### src/rtl/sched_demux32_8.sv
// Four-requester round-robin scheduler that serializes one accepted 32-bit word
// into four consecutive registered bytes, reloading back-to-back on the last byte.
module sched_demux32_8 #(
  parameter bit MSB_FIRST = 1'b1
) (
  input  logic        clk_4f,
  input  logic        reset_L,
  input  logic [31:0] data_in0,
  input  logic [31:0] data_in1,
  input  logic [31:0] data_in2,
  input  logic [31:0] data_in3,
  input  logic [3:0]  valid_in,
  output logic [3:0]  ready_out,
  output logic [7:0]  data_out,
  output logic        valid_out,
  output logic [1:0]  lane_out,
  output logic        busy
);

  typedef enum logic {IDLE, SEND} state_t;

  state_t      state_q, state_d;
  logic [1:0]  cnt_q, cnt_d;
  logic [31:0] shift_q, shift_d;
  logic [1:0]  last_grant_q, last_grant_d;
  logic [7:0]  data_out_q, data_out_d;
  logic        valid_out_q, valid_out_d;
  logic [1:0]  lane_out_q, lane_out_d;
  logic        busy_q, busy_d;

  logic [1:0]  scan_start;
  logic [1:0]  scan_idx;
  logic [1:0]  grant_idx;
  logic        grant_found;
  logic        accept_window;
  logic        handshake;
  logic [31:0] sel_word;

  // Round-robin search begins one past the previous winner and wraps.
  always_comb begin
    scan_start  = last_grant_q + 2'd1;
    scan_idx    = 2'd0;
    grant_idx   = 2'd0;
    grant_found = 1'b0;
    for (int k = 0; k < 4; k++) begin
      scan_idx = scan_start + 2'(k);
      if (!grant_found && valid_in[scan_idx]) begin
        grant_found = 1'b1;
        grant_idx   = scan_idx;
      end
    end
  end

  assign accept_window = (state_q == IDLE) || (cnt_q == 2'd3);
  assign handshake     = accept_window && grant_found && reset_L;
  assign ready_out     = handshake ? (4'b0001 << grant_idx) : 4'b0000;

  always_comb begin
    sel_word = data_in0;
    case (grant_idx)
      2'd0:    sel_word = data_in0;
      2'd1:    sel_word = data_in1;
      2'd2:    sel_word = data_in2;
      default: sel_word = data_in3;
    endcase
  end

  always_comb begin
    state_d      = state_q;
    cnt_d        = cnt_q;
    shift_d      = shift_q;
    last_grant_d = last_grant_q;
    data_out_d   = data_out_q;
    valid_out_d  = valid_out_q;
    lane_out_d   = lane_out_q;
    busy_d       = busy_q;

    if (handshake) begin
      // First byte goes straight to the output; the rest wait in the shifter.
      state_d      = SEND;
      cnt_d        = 2'd0;
      last_grant_d = grant_idx;
      lane_out_d   = grant_idx;
      valid_out_d  = 1'b1;
      busy_d       = 1'b1;
      if (MSB_FIRST) begin
        data_out_d = sel_word[31:24];
        shift_d    = {sel_word[23:0], 8'h00};
      end else begin
        data_out_d = sel_word[7:0];
        shift_d    = {8'h00, sel_word[31:8]};
      end
    end else if (state_q == SEND) begin
      if (cnt_q == 2'd3) begin
        state_d     = IDLE;
        cnt_d       = 2'd0;
        valid_out_d = 1'b0;
        busy_d      = 1'b0;
        data_out_d  = 8'h00;
      end else begin
        cnt_d = cnt_q + 2'd1;
        if (MSB_FIRST) begin
          data_out_d = shift_q[31:24];
          shift_d    = {shift_q[23:0], 8'h00};
        end else begin
          data_out_d = shift_q[7:0];
          shift_d    = {8'h00, shift_q[31:8]};
        end
      end
    end
  end

  // last_grant resets to 3 so lane 0 is searched first after reset.
  always_ff @(posedge clk_4f or negedge reset_L) begin
    if (!reset_L) begin
      state_q      <= IDLE;
      cnt_q        <= 2'd0;
      shift_q      <= 32'h0;
      last_grant_q <= 2'd3;
      data_out_q   <= 8'h00;
      valid_out_q  <= 1'b0;
      lane_out_q   <= 2'd0;
      busy_q       <= 1'b0;
    end else begin
      state_q      <= state_d;
      cnt_q        <= cnt_d;
      shift_q      <= shift_d;
      last_grant_q <= last_grant_d;
      data_out_q   <= data_out_d;
      valid_out_q  <= valid_out_d;
      lane_out_q   <= lane_out_d;
      busy_q       <= busy_d;
    end
  end

  assign data_out  = data_out_q;
  assign valid_out = valid_out_q;
  assign lane_out  = lane_out_q;
  assign busy      = busy_q;

endmodule
### config.mk
export PLATFORM = ihp-sg13g2
export DESIGN_NAME = sched_demux32_8
export DESIGN_NICKNAME = d
export VERILOG_FILES = /design/src/rtl/sched_demux32_8.sv
export SDC_FILE = /design/constraint.sdc
export NUM_CORES = 1
export LEC_CHECK = 0
export ABC_CLOCK_PERIOD_IN_PS = 1400
export BUFFER_PORTS_ARGS = -buffer_cell sg13g2_buf_2
export CORE_MARGIN = 18
export CORE_UTILIZATION = 40
export DETAILED_ROUTE_END_ITERATION = 6
export PLACE_DENSITY = 0.69
export SLEW_MARGIN = 25
export SYNTH_ARGS = -nofsm -noshare
export SYNTH_HDL_FRONTEND = slang
export SYNTH_SLANG_ARGS = --single-unit
### constraint.sdc
create_clock -name clk_4f -period 1.4 [get_ports clk_4f]
set_clock_uncertainty 0.05 [all_clocks]
set_input_delay 0.28 -clock clk_4f [delete_from_list [all_inputs] [get_ports clk_4f]]
set_output_delay 0.28 -clock clk_4f [all_outputs]
set_load 0.02 [all_outputs]
==> flow_summary.toml, run 1 <==
[layout]
fillers = 682
drive_above_1_share_pct = 41.8
final_common_cell = "buf_2"
multi_input_area_mm2 = 0.00258
layout_common_cells = "buf_2 (160), buf_1 (39), dfrbpq_1 (38), nand2_1 (37), inv_1 (37)"
instances_no_fill = 464
antennaDiodeCount = 0
syn_to_final_growth_pct = 38.6
finalNetCount = 600
regArea_mm2 = 0.00196
utilization_pct = 57.3

[drt]
drt-total-wl_mm = 12.5
dr.pass1.iters = 4
drc = 0
drtIter0Drc = 114
ant_nets = 0
wire_per_inst_um = 26.8
routed_via_density = 5.36
vias = 2489

[synth]
synthCells = 263
synth.area.top_cells = "dfrbpq_1 (39%), mux4_1 (24%), a21o_1 (6.5%), nand2_1 (5.3%), nand3b_1 (4.3%)"
synth_nets = 397
yosysSeqAreaShare_pct = 38.7
syn_area_per_cell_um2 = 19.3
synth_seq_cells = 40
ys_types = 25
yosys.area.top_type_share_pct = 38.7
synth.largest_area_cell = "dfrbpq_1"
yosys_most_used_dff = "dfrbpq_1"
ys.warnings.count = 1
netlist_area_mm2 = 0.00507

[timing]
timing.final.ws_setup_ns = -0.0322
tightest_slew_ns = 0.239
holdWs_ns = 0.212
drv_fanout = 0
max_slew_margin_pct = 90.5
rsz0062_at_grt = "true"
fin_crit_sh_pct = 102
hold_violations = 0
setup_viol = 3
fin_crit_ns = 1.43
fmax_mhz = 698
tns_ns = -0.0535
maxSlewViolCount = 0

[outcome]
violations = "setup timing"
status = "finished, violations left"

[worst_setup_path]
reg2reg_to = "lane_out[1]"
reg2regPathDepth = 14
start_kind = "register"
r2r_slack_ns = 0.02
path_max_fanout = 5
path_class = "register to primary output"
cp-end-kind = "primary output"
arrival_ns = 1.10
rr_startpoint = "last_grant_q[1]"
crit_required_ns = 1.07

[floorplan]
dieHeight_um = 149
core_mm2 = 0.0123
tap_cells = 0
core.rowCount = 29
start_util_pct = 41.3
die_w_um = 149
io_pins = 150
die_area_mm2 = 0.0221

[worst_hold_path]
hold_path_class = "input port to asynchronous set/reset pin"

[clock_tree]
cts_root_buffer = "buf_4"
cts.sinks = 40
htreeDepth = 3
numCtsBuffers = 9
cts.reportedPaths.clkPinSlew_ns = 0.04
tritoncts = "done"
cts_max_path_buffers = 2
holdBufCountCts = 0
clkLatencyLatePin_ns = 0.22

[global_routing]
grt_pass1_wl_mm = 18.2
overflow = 0
antenna_found_initial = 0
grt_start_max_net_pins = 9
grt_util_all_layers_pct = 7.31
grt_pass1_vias = 2734

[power_and_ir_drop]
power_mw = 5.38
cellPowerDensity_mw_per_mm2 = 767
leakage_nw = 377
vdd_ir_drop_max_uv = 8440

[placed_design]
port-buffer-count = 149
placedCellCount = 442
gp_congestion = 0.585
hpwl_mm = 10.7

[flow_run]
cap_violations = 0
[where the power goes]
part	switching [mW]	internal (mW)
Clock	0.235	0.235
Sequential	0.152	2.12
Combinational	1.03	1.61
[flip-flops by register name, indices dropped and copies added (netlist names)]
signal,count
data_out,8
shift_q,24
busy,1
cnt_q,2
last_grant_q,2
state_q,1
lane_out,2
[cells in the mapped netlist, types with 4 or more instances]
cell      instances
dfrbpq_1         40
inv_1            37
nand2_1          37
mux4_1           32
a21o_1           26
nand3b_1         17
o21ai_1          15
and2_1           10
a22oi_1           9
buf_1             8
buf_2             5
a21oi_1           4
buf_8             4
[worst max-delay path, stage by stage, from the launching register on]
cell	delay [ns]
dfrbpq_2	0.21
mux2_1	0.17
a22oi_1	0.08
o21ai_1	0.09
buf_2	0.12
nor3_2	0.10
buf_2	0.12
[repair_timing]
| action | 4_1_cts | 5_1_grt |
|---|---|---|
| endpoints found under the setup margin | 4 | 9 |
| pin swaps | 2 | 2 |
| setup buffers | 3 | 10 |
| resized for setup | 6 | 12 |
[kinds of logic (layout without fill, tap and decap cells)]
group                  after synthesis  in the layout  share of synthesized area, %
flip-flops                          40             40                          38.7
buffers and inverters               58            259                          10.8
multiplexers                        34             34                          24.8
AO/OA/AOI/OAI                       54             54                          11.8
AND/OR/NAND/NOR                     77             77                          13.9
[stage by stage]
stage	cell area, µm²	setup slack (ns)
floorplan	5070	0.0623
global placement	6660	-0.00513
detailed placement	6660	-0.0509
CTS	6850	-0.0541
global route	7020	-0.109
finish	7020	-0.0322
[worst max-delay path by stage]
stage / slack (ns) / to / start
3_5_place_dp: -0.05 / shift_q[24] / valid_in[3]
2_1_floorplan: 0.06 / ready_out[0] / valid_in[3]
5_1_grt: -0.11 / ready_out[2] / last_grant_q[1]
4_1_cts: -0.05 / ready_out[1] / last_grant_q[1]
3_3_place_gp: -0.005 / shift_q[16] / valid_in[3]
6_report: -0.03 / ready_out[2] / last_grant_q[1]
[final cells by class]
| type | instances | area share (%) |
|---|---|---|
| Sequential cell | 40 | 28.0 |
| Inverter | 37 | 2.87 |
| Timing Repair Buffer | 213 | 30.5 |
| Clock buffer | 9 | 1.86 |
| Multi-Input combinational cell | 165 | 36.8 |
[per-layer routing]
| layer | wire length [µm] | up-vias | global-route usage (%) |
|---|---|---|---|
| Metal1 | - | 1401 | - |
| Metal2 | 7060 | 1067 | 18.7 |
| Metal3 | 5290 | 19 | 11.4 |
| Metal4 | 92 | 2 | 0 |
| Metal5 | 6 | - | 0 |
Note: power is estimated with default switching activity, not from simulation.
==> run 2: changes to the inputs <==
--- a/config.mk
+++ b/config.mk
@@ -9,6 +9,7 @@
 export BUFFER_PORTS_ARGS = -buffer_cell sg13g2_buf_2
 export CORE_MARGIN = 18
 export CORE_UTILIZATION = 40
+export CTS_BUF_LIST = sg13g2_buf_8
 export DETAILED_ROUTE_END_ITERATION = 6
 export PLACE_DENSITY = 0.69
 export SLEW_MARGIN = 25
==> run 2 against run 1 <==
Effect of this change:
- clock power increased by 60%
- sequential share of layout area shrank 0.21 points
- critical endpoint unchanged
- final cell count stayed put
- the run still ends with setup timing unresolved
- power rose by 4.7%
- die area unchanged
- global-route usage rose by 0.060 points
==> flow_summary.toml, run 2 (synthesis results as in run 1) <==
[clock_tree]
cts_root_buffer = "buf_8"
holdBufCountCts = 0
tritoncts = "done"
clkLatencyLatePin_ns = 0.17
cts_max_path_buffers = 2
cts.sinks = 40
htreeDepth = 3
numCtsBuffers = 9
cts.reportedPaths.clkPinSlew_ns = 0.03

[floorplan]
io_pins = 150
die_area_mm2 = 0.0221
die_w_um = 149
core_mm2 = 0.0123
tap_cells = 0
start_util_pct = 41.3
core.rowCount = 29
dieHeight_um = 149

[layout]
layout_common_cells = "buf_2 (161), dfrbpq_1 (38), nand2_1 (37), inv_1 (37), buf_1 (37)"
largest_reg_flops = 24
finalNetCount = 600
final_common_cell = "buf_2"
drive_above_1_share_pct = 42.9
syn_to_final_growth_pct = 39.6
antennaDiodeCount = 0
top_register = "shift_q"
fillers = 676

[timing]
fmax_mhz = 697
hold_violations = 0
maxSlewViolCount = 0
fin_crit_ns = 1.43
rsz0062_at_grt = "true"
setup_viol = 2
max_slew_margin_pct = 90.7
tns_ns = -0.0525
tightest_slew_ns = 0.233
drv_fanout = 0
fin_crit_sh_pct = 102
timing.final.ws_setup_ns = -0.0339

[worst_hold_path]
hold_path_class = "register to register"

[worst_setup_path]
path_max_fanout = 5
start_kind = "register"
path_class = "register to primary output"
crit_required_ns = 1.07
cp-end-kind = "primary output"
arrival_ns = 1.10

[drt]
vias = 2501
drc = 0
ant_nets = 0
drtIter0Drc = 134
dr.pass1.iters = 4
routed_via_density = 5.39
wire_per_inst_um = 27.1
drt-total-wl_mm = 12.6

[global_routing]
grt_util_all_layers_pct = 7.36
grt_pass1_wl_mm = 18.3
antenna_found_initial = 0
grt_pass1_vias = 2718
overflow = 0
grt_start_max_net_pins = 9

[placed_design]
post-place-ws_ns = -0.0509
gp_congestion = 0.585
port-buffer-count = 149
hpwl_mm = 10.7

[power_and_ir_drop]
vdd_ir_drop_max_uv = 7710
cellPowerDensity_mw_per_mm2 = 797
leakage_nw = 375

[outcome]
status = "finished, violations left"
violations = "setup timing"

[flow_run]
cap_violations = 0
==> run 2: cell types whose count changed in the layout (fill, tap and decap cells not counted), moves of 2 or more <==
cell    delta
buf_4      -9
buf_8     +13
buf_1      -2
buf_16     -3
==> run 2: what timing repair did <==
item,in CTS,in global routing
resized for setup,4,14
gates cloned,0,0
pin swaps,1,5
setup buffers,2,11
endpoints found under the setup margin,4,9
==> run 2: metrics by stage <==
| stage | area [µm²] | utilization, % | std cells | hold slack (ns) | power [mW] |
|---|---|---|---|---|---|
| 5_1_grt | 7070 | 57.7 | 464 | 0.260 | 5.92 |
| 2_1_floorplan | 5070 | - | 263 | 0.222 | 4.11 |
| 3_5_place_dp | 6660 | 54.3 | 442 | 0.240 | 4.78 |
| 3_3_place_gp | 6660 | 54.3 | 442 | 0.243 | 4.73 |
| 6_report | 7070 | 57.7 | 464 | 0.257 | 5.64 |
| 4_1_cts | 6900 | 56.3 | 453 | 0.257 | 5.57 |
==> run 2: path summary, 6_finish.rpt <==
kind	from	endpoint	slack [ns]	cells after the start
hold / removal	state_q	cnt_q[1]	0.26	2
hold reg to reg	state_q	cnt_q[1]	0.26	2
setup reg to reg	last_grant_q[1]	shift_q[29]	0.03	9
setup / recovery	last_grant_q[1]	ready_out[2]	-0.03	6
min in group asynchronous	reset_L	last_grant_q[1]	0.27	1
max in group asynchronous	reset_L	shift_q[18]	0.36	4
==> run 2: critical path, cell delays in order, from the launching register on <==
cell	delay [ns]
dfrbpq_2	0.21
mux2_1	0.17
a22oi_1	0.10
o21ai_1	0.11
buf_2	0.12
nor3_2	0.10
buf_2	0.12
==> run 2: final cells by class <==
class                      instances  area [µm²]  area share, %
multi-input combinational        165        2600           36.8
inverter                          37         201           2.85
clock buffer                       9         212           3.00
timing repair buffer             213        2100           29.6
sequential                        40        1960           27.8
==> run 2: power breakdown <==
part	internal (mW)	switching (mW)
logic	1.57	1.03
registers	2.12	0.155
clock network	0.471	0.281
total	4.17	1.46
==> run 2: metal layers <==
metal	wire (µm)	up-vias	track usage [%]
Metal1	-	1401	-
Metal5	0	-	0
Metal4	135	0	0
Metal3	5340	28	11.4
Metal2	7090	1072	19.0
==> run 3: changes to the inputs <==
--- a/config.mk
+++ b/config.mk
@@ -5,9 +5,7 @@
 export SDC_FILE = /design/constraint.sdc
 export NUM_CORES = 1
 export LEC_CHECK = 0
-export ABC_CLOCK_PERIOD_IN_PS = 1400
 export BUFFER_PORTS_ARGS = -buffer_cell sg13g2_buf_2
-export CORE_MARGIN = 18
 export CORE_UTILIZATION = 40
 export CTS_BUF_LIST = sg13g2_buf_8
 export DETAILED_ROUTE_END_ITERATION = 6
==> run 3 against run 2 <==
Effect of this change:
- the run now ends clean
- non-clock buffer count decreased by 8
- final cell count is 1.7% lower
- setup slack gained 0.035 ns
- first-iteration DRC count is 14% lower
- critical path type unchanged
- largest cell class unchanged
==> flow_summary.toml, run 3 (synthesis results as in run 1) <==
[floorplan]
io_pins = 150
core.rowCount = 29
die_area_mm2 = 0.0218
start_util_pct = 41.3
die_w_um = 148
dieHeight_um = 148
core_mm2 = 0.0123
tap_cells = 0

[timing]
fin_crit_ns = 1.40
drv_fanout = 0
maxSlewViolCount = 0
setup_viol = 0
fin_crit_sh_pct = 99.9
max_slew_margin_pct = 90.6
rsz0062_at_grt = "true"
fmax_mhz = 715
tightest_slew_ns = 0.235
hold_violations = 0

[layout]
largest_reg_flops = 24
final_common_cell = "buf_2"
drive_above_1_share_pct = 42.5
layout_common_cells = "buf_2 (150), dfrbpq_1 (38), nand2_1 (37), inv_1 (36), buf_1 (34)"
top_register = "shift_q"
fin_area_mm2 = 0.00711
regArea_mm2 = 0.00196
utilization_pct = 58.0
multi_input_area_mm2 = 0.00260
fillers = 647
syn_to_final_growth_pct = 40.4
antennaDiodeCount = 0
finalNetCount = 592
instances_no_fill = 456

[drt]
routed_via_density = 5.53
dr.pass1.iters = 4
drt-total-wl_mm = 12.5
wire_per_inst_um = 27.5
vias = 2523
drtIter0Drc = 115
ant_nets = 0
drc = 0

[worst_setup_path]
path_max_fanout = 5
arrival_ns = 1.07
cp_top_family = "flip-flops"
critical-path-slowest-cell = "dfrbpq_2"
start_kind = "register"
cpPeakStageDelay_ns = 0.22
cp.buffers_inverters = 2
crit_required_ns = 1.07
cp-end-kind = "primary output"
crit_chain = "mux2_1 > a22oi_1 > o21ai_1 > buf_4 > nor3_2 > buf_2"
path_class = "register to primary output"

[clock_tree]
clkLatencyLatePin_ns = 0.17
cts.reportedPaths.clkPinSlew_ns = 0.03
numCtsBuffers = 9
htreeDepth = 3
cts_root_buffer = "buf_8"
holdBufCountCts = 0
cts_max_path_buffers = 2
tritoncts = "done"
cts.sinks = 40

[global_routing]
grt_util_all_layers_pct = 7.72
antenna_found_initial = 0
grt_pass1_vias = 2876
overflow = 0
grt_pass1_wl_mm = 19.0
grt_start_max_net_pins = 9

[power_and_ir_drop]
vdd_ir_drop_max_uv = 7880
cellPowerDensity_mw_per_mm2 = 803
leakage_nw = 380
power_mw = 5.71

[placed_design]
port-buffer-count = 149
placedCellCount = 438
gp_congestion = 0.577
hpwl_mm = 10.6
place_area_mm2 = 0.00666

[worst_hold_path]
hold_path_class = "register to register"

[flow_run]
cap_violations = 0

[outcome]
status = "complete, no violations"
run 3: cell count changes in the layout (fill, tap and decap cells not counted), sizes merged:
| cell | change |
|---|---|
| buf | -8 |
run 3: worst paths after layout:
path | from | end | slack [ns] | depth (start not counted)
setup / recovery | last_grant_q[1] | ready_out[0] | 0.001 | 6
hold / removal | state_q | cnt_q[1] | 0.26 | 2
setup reg to reg | last_grant_q[1] | shift_q[31] | 0.05 | 8
hold reg to reg | state_q | cnt_q[1] | 0.26 | 2
max in group asynchronous | reset_L | shift_q[12] | 0.29 | 4
min in group asynchronous | reset_L | last_grant_q[1] | 0.45 | 2
run 3: what timing repair did:
item,in CTS,in global routing
pin swaps,3,12
setup buffers,7,4
resized for setup,8,17
setup endpoints to repair,4,32
run 3: area by class of cell:
cell class | count | area share, %
multi-input combinational | 165 | 36.6
clock buffer | 9 | 2.98
sequential | 40 | 27.6
timing repair buffer | 205 | 29.9
inverter | 37 | 2.86
run 3: per-stage QoR:
step | hold slack, ns | setup WS (ns) | setup TNS [ns]
floorplan | 0.222 | 0.0623 | 0
global placement | 0.242 | -0.0172 | -0.0549
detailed placement | 0.242 | -0.0703 | -0.443
CTS | 0.252 | -0.00284 | -0.00284
global route | 0.280 | -0.0821 | -0.389
finish | 0.261 | 0.00130 | 0
run 3: worst register-to-register path: cells and delay by family, from the launching register on:
kind	cells	stage delay [ns]
AO/OA/AOI/OAI	3	0.27
buffers and inverters	3	0.40
flip-flops	1	0.21
multiplexers	2	0.31
run 3: where the power goes:
group	switching, mW	internal [mW]
Combinational	1.03	1.64
Sequential	0.160	2.12
Clock	0.288	0.471
run 3: per-layer routing:
metal | wire length (µm) | track usage, % | up-vias
Metal1 | - | - | 1385
Metal2 | 6770 | 18.7 | 1122
Metal3 | 5660 | 12.8 | 16
Metal4 | 91 | 0 | 0
Metal5 | 0 | 0 | -
